--- config.mk ---
export PLATFORM = asap7
export DESIGN_NAME = net_framer
export DESIGN_NICKNAME = d
export VERILOG_FILES = /design/src/rtl/net_framer_pkg.sv /design/src/rtl/net_cksum.sv /design/src/rtl/net_framer.sv
export SDC_FILE = /design/constraint.sdc
export NUM_CORES = 1
export LEC_CHECK = 0
export BUFFER_PORTS_ARGS = -buffer_cell BUFx2_ASAP7_75t_R
export CAP_MARGIN = 20
export CORE_ASPECT_RATIO = 1.25
export CORE_UTILIZATION = 25
export CORNER = TC
export DETAILED_ROUTE_END_ITERATION = 6
export SLEW_MARGIN = 40
export SYNTH_ARGS = -nofsm -noshare
export SYNTH_HDL_FRONTEND = slang
export SYNTH_SLANG_ARGS = --single-unit
--- constraint.sdc ---
# times in ps, capacitances in fF
create_clock -name clk -period 615 [get_ports clk]
set_clock_uncertainty 20 [all_clocks]
set_input_delay 92.25 -clock clk [delete_from_list [all_inputs] [get_ports clk]]
set_output_delay 92.25 -clock clk [all_outputs]
set_load 0.5 [all_outputs]
--- src/rtl/net_framer_pkg.sv ---
// Shared types and constants for the link framer.
// NET_FRAMER_CKSUM_EN adds the trailing checksum byte and its FSM state.
package net_framer_pkg;

    typedef enum logic [2:0] {
        ST_IDLE,
        ST_HDR_START,
        ST_HDR_ADDR,
        ST_HDR_SEQ,
        ST_FETCH,
        ST_LOAD,
        ST_PAYLOAD
`ifdef NET_FRAMER_CKSUM_EN
        , ST_CKSUM
`endif
    } state_e;

    localparam logic [7:0] START_BYTE_DEF = 8'h7E;
    localparam int         HDR_LEN        = 3;

    // Bytes on the wire for one frame of the given payload size.
    function automatic int frame_len(input int packet_size);
`ifdef NET_FRAMER_CKSUM_EN
        return HDR_LEN + packet_size + 1;
`else
        return HDR_LEN + packet_size;
`endif
    endfunction

endpackage

--- src/rtl/net_cksum.sv ---
// 8-bit modulo-256 accumulator; clear has priority over add.
module net_cksum (
    input  logic       clk,
    input  logic       reset,
    input  logic       clr_i,
    input  logic       add_i,
    input  logic [7:0] data_i,
    output logic [7:0] sum_o
);

    logic [7:0] sum_q;

    always_ff @(posedge clk or negedge reset) begin
        if (!reset) begin
            sum_q <= 8'h00;
        end else if (clr_i) begin
            sum_q <= 8'h00;
        end else if (add_i) begin
            sum_q <= sum_q + data_i;
        end
    end

    assign sum_o = sum_q;

endmodule

--- src/rtl/net_framer.sv ---
// Drains fixed-size packets from the transport buffer and wraps them in link
// frames. NET_FRAMER_CKSUM_EN appends a checksum byte (sum of addr, seq, payload).
module net_framer
    import net_framer_pkg::*;
#(
    parameter int         PACKET_SIZE = 16,
    parameter logic [7:0] START_BYTE  = START_BYTE_DEF
) (
    input  logic        clk,
    input  logic        reset,
    input  logic [7:0]  bufData,
    input  logic [9:0]  bufCount,
    input  logic        bufEmpty,
    output logic        bufRd,
    input  logic [7:0]  phoneNum,
    output logic [7:0]  txData,
    output logic        txValid,
    input  logic        txReady,
    output logic        busy,
    output logic [15:0] framesSent
);

    localparam logic [9:0] PKT_CNT  = 10'(PACKET_SIZE);
    localparam logic [7:0] LAST_IDX = 8'(PACKET_SIZE - 1);

    state_e      state_q, state_d;
    logic [7:0]  tx_data_q, tx_data_d;
    logic        tx_valid_q, tx_valid_d;
    logic [7:0]  phone_q, phone_d;
    logic [7:0]  seq_q, seq_d;
    logic [7:0]  cnt_q, cnt_d;
    logic [15:0] frames_q, frames_d;
    logic        accept;
    logic        frame_done;

`ifdef NET_FRAMER_CKSUM_EN
    logic       cks_clr;
    logic       cks_add;
    logic [7:0] cks_sum;

    // The byte being accepted is added on the same edge, so the checksum byte
    // itself is formed from the pre-add sum plus the outgoing byte.
    net_cksum u_cksum (
        .clk    (clk),
        .reset  (reset),
        .clr_i  (cks_clr),
        .add_i  (cks_add),
        .data_i (tx_data_q),
        .sum_o  (cks_sum)
    );
`endif

    assign accept = tx_valid_q && txReady;

    always_ff @(posedge clk or negedge reset) begin
        if (!reset) begin
            state_q    <= ST_IDLE;
            tx_data_q  <= 8'h00;
            tx_valid_q <= 1'b0;
            phone_q    <= 8'h00;
            seq_q      <= 8'h00;
            cnt_q      <= 8'h00;
            frames_q   <= 16'h0000;
        end else begin
            state_q    <= state_d;
            tx_data_q  <= tx_data_d;
            tx_valid_q <= tx_valid_d;
            phone_q    <= phone_d;
            seq_q      <= seq_d;
            cnt_q      <= cnt_d;
            frames_q   <= frames_d;
        end
    end

    always_comb begin
        state_d    = state_q;
        tx_data_d  = tx_data_q;
        tx_valid_d = tx_valid_q;
        phone_d    = phone_q;
        seq_d      = seq_q;
        cnt_d      = cnt_q;
        frames_d   = frames_q;
        frame_done = 1'b0;
`ifdef NET_FRAMER_CKSUM_EN
        cks_clr    = 1'b0;
        cks_add    = 1'b0;
`endif
        case (state_q)
            ST_IDLE: begin
                if (bufCount >= PKT_CNT && !bufEmpty) begin
                    state_d    = ST_HDR_START;
                    phone_d    = phoneNum;
                    tx_data_d  = START_BYTE;
                    tx_valid_d = 1'b1;
                    cnt_d      = 8'h00;
`ifdef NET_FRAMER_CKSUM_EN
                    cks_clr    = 1'b1;
`endif
                end
            end
            ST_HDR_START: begin
                if (accept) begin
                    state_d   = ST_HDR_ADDR;
                    tx_data_d = phone_q;
                end
            end
            ST_HDR_ADDR: begin
                if (accept) begin
                    state_d   = ST_HDR_SEQ;
                    tx_data_d = seq_q;
`ifdef NET_FRAMER_CKSUM_EN
                    cks_add   = 1'b1;
`endif
                end
            end
            ST_HDR_SEQ: begin
                if (accept) begin
                    state_d    = ST_FETCH;
                    tx_valid_d = 1'b0;
`ifdef NET_FRAMER_CKSUM_EN
                    cks_add    = 1'b1;
`endif
                end
            end
            ST_FETCH: begin
                state_d = ST_LOAD;
            end
            ST_LOAD: begin
                state_d    = ST_PAYLOAD;
                tx_data_d  = bufData;
                tx_valid_d = 1'b1;
            end
            ST_PAYLOAD: begin
                if (accept) begin
                    cnt_d = cnt_q + 8'h01;
`ifdef NET_FRAMER_CKSUM_EN
                    cks_add = 1'b1;
`endif
                    if (cnt_q != LAST_IDX) begin
                        state_d    = ST_FETCH;
                        tx_valid_d = 1'b0;
                    end else begin
`ifdef NET_FRAMER_CKSUM_EN
                        state_d   = ST_CKSUM;
                        tx_data_d = cks_sum + tx_data_q;
`else
                        frame_done = 1'b1;
`endif
                    end
                end
            end
`ifdef NET_FRAMER_CKSUM_EN
            ST_CKSUM: begin
                if (accept) begin
                    frame_done = 1'b1;
                end
            end
`endif
            default: begin
                state_d    = ST_IDLE;
                tx_valid_d = 1'b0;
            end
        endcase

        if (frame_done) begin
            state_d    = ST_IDLE;
            tx_valid_d = 1'b0;
            seq_d      = seq_q + 8'h01;
            frames_d   = frames_q + 16'h0001;
        end
    end

    assign bufRd      = (state_q == ST_FETCH);
    assign txData     = tx_data_q;
    assign txValid    = tx_valid_q;
    assign busy       = (state_q != ST_IDLE);
    assign framesSent = frames_q;

endmodule

* Word-level counts from Yosys, hierarchy flattened
Cells that the tools add are included.
** Storage, ports and cells
- Output and inout port bits :: 27
- Bits in writable memories :: 0
- ROM bits :: 0
- Memories :: 0
- Word-level logic and storage cells :: 66
- Bits in registers :: 52
- Latch bits :: 0
** Operators by class
- Multiply operators :: 0
- Mux-type cells :: 24
- Add/subtract/negate cells :: 3
- $lt $le $gt $ge :: 1
- Shifts and indexed selects :: 0
- Reduce and logical (&&, ||, !) cells :: 13
- Bitwise operators :: 0
- Div/mod/pow operators :: 0
- Eq/ne operators :: 18
** Operators by type and width (number)
- $mux W8 :: 5
- $pmux W8 S4 :: 1
- $mux W3 :: 7
- $pmux W3 S7 :: 1
- $ne A3 B3 Y1 const B :: 6
- $add A16 B1 Y16 const B :: 1
- $add A8 B1 Y8 const B :: 2
- $pmux W8 S2 :: 1
- $ge A10 B5 Y1 const B :: 1
- $eq A3 B3 Y1 const B :: 3
- $mux W1 :: 8
- $ne A2 B2 Y1 const B :: 4
- $ne A8 B4 Y1 const B :: 1
- $eq A3 B2 Y1 const B :: 2
- $reduce_and A6 Y1 :: 1
- $pmux W1 S5 :: 1
- $reduce_and A5 Y1 :: 1
- $reduce_and A4 Y1 :: 1
- $reduce_bool A4 Y1 :: 1
- $eq A3 B1 Y1 const B :: 1
- $logic_not A3 Y1 :: 1
- $reduce_and A3 Y1 :: 1
- $reduce_bool A3 Y1 :: 1
- $reduce_or A3 Y1 :: 1
- other kinds (5) :: 6

* Depth between registers and ports, before layout
- Word-level depth :: 6
- Mapped depth :: 8
- Depth with buffers taken out :: 5

* Worst setup path after synthesis
OpenSTA, ideal clock, no wires.
- Path type :: input to register
- Start :: input bufCount[4]
- End :: register tx_data_q[0] (netlist: txData[0])
- Buffers on the path :: 2
- Data arrival time :: 313.2 ps
- Data required time :: 576.1 ps
- Setup time :: 18.9 ps
- Setup slack :: 262.9 ps
- Cell stages on the path :: 6
- Path through :: OR4x1 -> OA211x2 -> BUFx2 -> AOI211x1 -> BUFx2 -> OA21x2
** On the way
- Longest elaborated chain between the ends :: 4
** RTL lines
- start: declaration :: RTL line net_framer.sv:12 : input logic [9:0] bufCount,
- $ge A10 B5 Y1 :: RTL line net_framer.sv:90 : if (bufCount >= PKT_CNT && !bufEmpty) begin
- $logic_and A1 B1 Y1 :: RTL line net_framer.sv:90
- $ne A2 B2 Y1 (no line)
- $reduce_and A4 Y1 (no line)
- end signal: assignment :: RTL line net_framer.sv:66 : tx_data_q <= tx_data_d;
- end: declaration :: RTL line net_framer.sv:27 : logic [7:0] tx_data_q, tx_data_d;
Every way passes these cells.
A chain may end at the register's enable or synchronous reset.

* Final worst setup path
- Start :: register state_q[0]
- End :: register frames_q[15] (netlist: framesSent[15])
** On the way
- Longest elaborated chain between the ends :: 2
** RTL lines
- start: declaration :: RTL line net_framer.sv:26 : state_e state_q, state_d;
- start signal: assignment :: RTL line net_framer.sv:65 : state_q <= state_d;
- $eq A3 B3 Y1 :: RTL line net_framer.sv:88 : case (state_q)
- $mux W1 :: RTL line net_framer.sv:88
- end signal: assignment :: RTL line net_framer.sv:71 : frames_q <= frames_d;
- end: declaration :: RTL line net_framer.sv:32 : logic [15:0] frames_q, frames_d;
Every way passes these cells.

==> summary.txt <==
Pwr
  • Sw Ratio: 28.69%
  • Pwr/cell area: 3130 nW/µm²
  • Sw power: 0.00004324 W
  • LEAKAGE: 31.17 nW
  • Clk pwr share: 35.7%
  • VDD IR max: 0.001343 V
  • Internal power: 0.0001074 W
  • Logic pwr share: 11.4%
  • Seq pwr share: 53.0%

Finish
  • Multi-input gate area: 16.42 µm²
  • Sequential Area: 19.71 µm²
  • Ratio of cells with drive above 1 in the final layout: 29.33%
  • Post-route non-filler standard cell count: 460
  • Fillers: 734
  • Syn-to-layout area delta: 23.47%
  • Antenna cells: 0
  • Nets: 388

Clock network
  • Clock Latency Late Sink: 59 ps
  • CTS Buf Count: 5
  • CTS Sinks: 52
  • Post CTS Setup Buffer Count: 0
  • Hold_buf cts: 0
  • CTS tree: built
  • H-Tree Depth: 2
  • Post-CTS sizing: 0
  • Clk buf depth: 2
  • Clock transition at path regs: 29 ps
  • Clock Tree Root: BUFx4

Worst setup path
  • Worst Setup SP: state_q[0]$_DFFE_PN0P_
  • Critical path class: flip-flop to flip-flop
  • Critical path's most frequent cell: OR5x1
  • WP data required: 640 ps
  • Worst-path cell with the longest stage delay: DFFASRHQNx1
  • Worst path cell trace: INVx3 > OR5x1 > OR3x1 > OR5x1 > XNOR2x2
  • CP Capture Type: flip-flop
  • Max incr delay on CP: 94 ps
  • Arrival time at the worst endpoint: 418 ps
  • R2R Path Start: state_q[0]$_DFFE_PN0P_
  • Flop-to-flop setup slack: 222 ps
  • CP Launch Type: flip-flop
  • Critical path buffers and inverters: 1
  • CP Max Fanout: 12
  • CP delay by family, top: simple AND/OR/NAND/NOR gates

STA
  • Tmin final: 393.2 ps
  • Worst-Margin Slew: 164.3 ps
  • RSZ-0062 raised after global routing: no
  • Relative slew slack: 48.67%
  • Final setup violation count: 0
  • TNS Setup: 0 ps
  • Slew Viols, Final: 0
  • Maximum clock rate: 2.543 GHz
  • Final Hold Viols: 0
  • Fin crit share: 63.94%

Drt
  • Routed wire length: 711 µm
  • Routed length on M2: 263 µm
  • Antenna viol nets, final: 0
  • # DRC: 0
  • Vias per inst: 5.559
  • DR WL M3: 368 µm
  • M4 wirelength from detailed routing: 40 µm
  • WL/cell: 1.546 µm
  • DRT iter0 DRCs: 60
  • Pre-Repair DR Iteration Count: 2
  • Vias: 2,557

Global route
  • Vias in the first global route: 2,503
  • Largest net degree at the start of global routing: 53
  • Tot GR Track Use: 4.215%
  • Total congestion overflow: 0
  • First-pass GRT wire length: 1.187 mm

Placed design
  • Routability cong.: 0.5043
  • DP HPWL: 539.5 µm
  • Placed cells: 451
  • IO buf count: 52

Floorplan
  • Chip width: 13.17 µm
  • Die height: 15.96 µm
  • Initial Utilization: 25.46%
  • Core area: 153.2 µm²
  • Row count: 51
  • I/O Pins: 57
  • Die area: 210.3 µm²

Synthesis
  • Sequential fraction of the synthesis area: 50.54%
  • Post-synth top cells: 52 x DFFASRHQNx1, 44 x INVx1, 21 x AO21x1
  • Leading area contributor after synthesis: DFFASRHQNx1
  • Count of different cell masters after synthesis: 29
  • Gate count of the mapped netlist: 256
  • #FFs+latches synth: 52
  • Mapped Area: 39.00 µm²
  • Synth top area share: 50.54%
  • Syn. warnings: 1
  • Post-synth ARST share: 100.0%
  • Primary FF master, synth: DFFASRHQNx1
  • Area contributors post-synth: DFFASRHQNx1 51%, INVx1 4.9%, XNOR2x2 4.9%
  • Most common cell in the netlist: DFFASRHQNx1
  • Mean post-synth cell area: 0.1524 µm²

Worst hold path
  • Worst min-delay path category: input port to flip-flop
  • Hold Startpoint: phoneNum[3]

Outcome
  • Status: finished, final reports clean

Flow run
  • Max Cap Viol: 0
==> power by group through the flow <==
stage / logic (W) / clock network [W] / registers [W]
after CTS: 0.0000173 / 0.0000552 / 0.0000798
final: 0.0000171 / 0.0000538 / 0.0000798
after detailed placement: 0.0000172 / 0 / 0.0000822
after floorplan: 0.0000101 / 0 / 0.0000817
after global placement: 0.0000171 / 0 / 0.0000821
after global routing: 0.0000184 / 0.0000577 / 0.0000801
==> layout by cell type, fill, tap and decap left out <==
| cell | count |
|---|---|
| BUFx10 | 1 |
| OR3x1 | 14 |
| INVx1 | 44 |
| AO221x1 | 1 |
| BUFx2 | 51 |
| XNOR2x2 | 12 |
| OR5x1 | 4 |
| AOI211x1 | 1 |
| BUFx4 | 5 |
| XOR2x2 | 7 |
| INVx3 | 1 |
| MAJx2 | 1 |
| AOI221x1 | 6 |
| DFFASRHQNx1 | 52 |
| AND2x2 | 14 |
| TIEHIx1 | 52 |
| OR2x2 | 5 |
| NAND2x1 | 8 |
| XNOR2x1 | 1 |
| BUFx3 | 3 |
| AO22x1 | 10 |
| AND5x1 | 1 |
| OR4x1 | 11 |
| AND4x1 | 1 |
| OA21x2 | 2 |
| OAI21x1 | 9 |
| NOR2x1 | 7 |
| AND3x1 | 10 |
| OA211x2 | 2 |
| AO21x1 | 21 |
| INVx4 | 1 |
==> flip-flops by register name, summed over array words and instances (netlist names) <==
name	cells
cnt_q	8
framesSent	16
phone_q	8
seq_q	8
state_q	3
txData	8
txValid	1
==> per-stage QoR <==
step	instance area [µm²]	hold WS [ps]	util (%)	setup WS [ps]	total power [W]
after floorplan	41.23	43.69	-	262.9	0.00009180
after global placement	47.17	45.55	30.79	202.4	0.00009920
after detailed placement	47.18	45.77	30.80	200.3	0.00009939
after CTS	47.98	27.80	31.32	205.7	0.0001522
after global routing	48.16	26.62	31.44	212.4	0.0001561
final	48.16	28.67	31.44	221.8	0.0001507
==> cells by family (layout without fill, tap and decap cells) <==
kind of cell               count (synthesis)  after routing  synth area share (%)
DFF                                       52             52                 50.54
AOI/OAI and AO/OA                         52             52                 15.85
other                                      1             52                0.1121
and+or+nand+nor                           75             75                 17.64
buffers and inverters                     55            106                 7.252
adders and majority gates                  1              1                0.3364
xor gates and xnor gates                  20             20                 8.262
==> worst paths after layout <==
| path | cells past startpoint | to |
|---|---|---|
| max | 5 | framesSent[15]$_DFFE_PN0P_ |
| min | 2 | phone_q[3]$_DFFE_PN0P_ |
| max reg2reg | 5 | framesSent[15]$_DFFE_PN0P_ |
| min reg2reg | 2 | seq_q[7]$_DFFE_PN0P_ |
| max in group asynchronous | 1 | framesSent[2]$_DFFE_PN0P_ |
| min in group asynchronous | 1 | txData[4]$_DFFE_PN0P_ |
==> per-layer routing <==
metal	vias up	track usage [%]	share of wire [%]
M7	-	0	0
M6	0	0	0
M5	0	2.151	5.3
M4	34	1.135	5.6
M3	109	8.972	52
M2	1410	8.285	37
M1	1004	-	-
==> cell type report <==
cell class / instances / area share [%]
Sequential cell: 52 / 40.93
Multi-Input combinational cell: 148 / 34.09
Timing Repair Buffer: 54 / 8.265
Tap cell: 102 / 6.176
Tie cell: 52 / 4.723
Inverter: 45 / 4.148
Clock buffer: 6 / 1.484
Clock inverter: 1 / 0.1817
No activity file was read; power rests on OpenSTA's default activity.
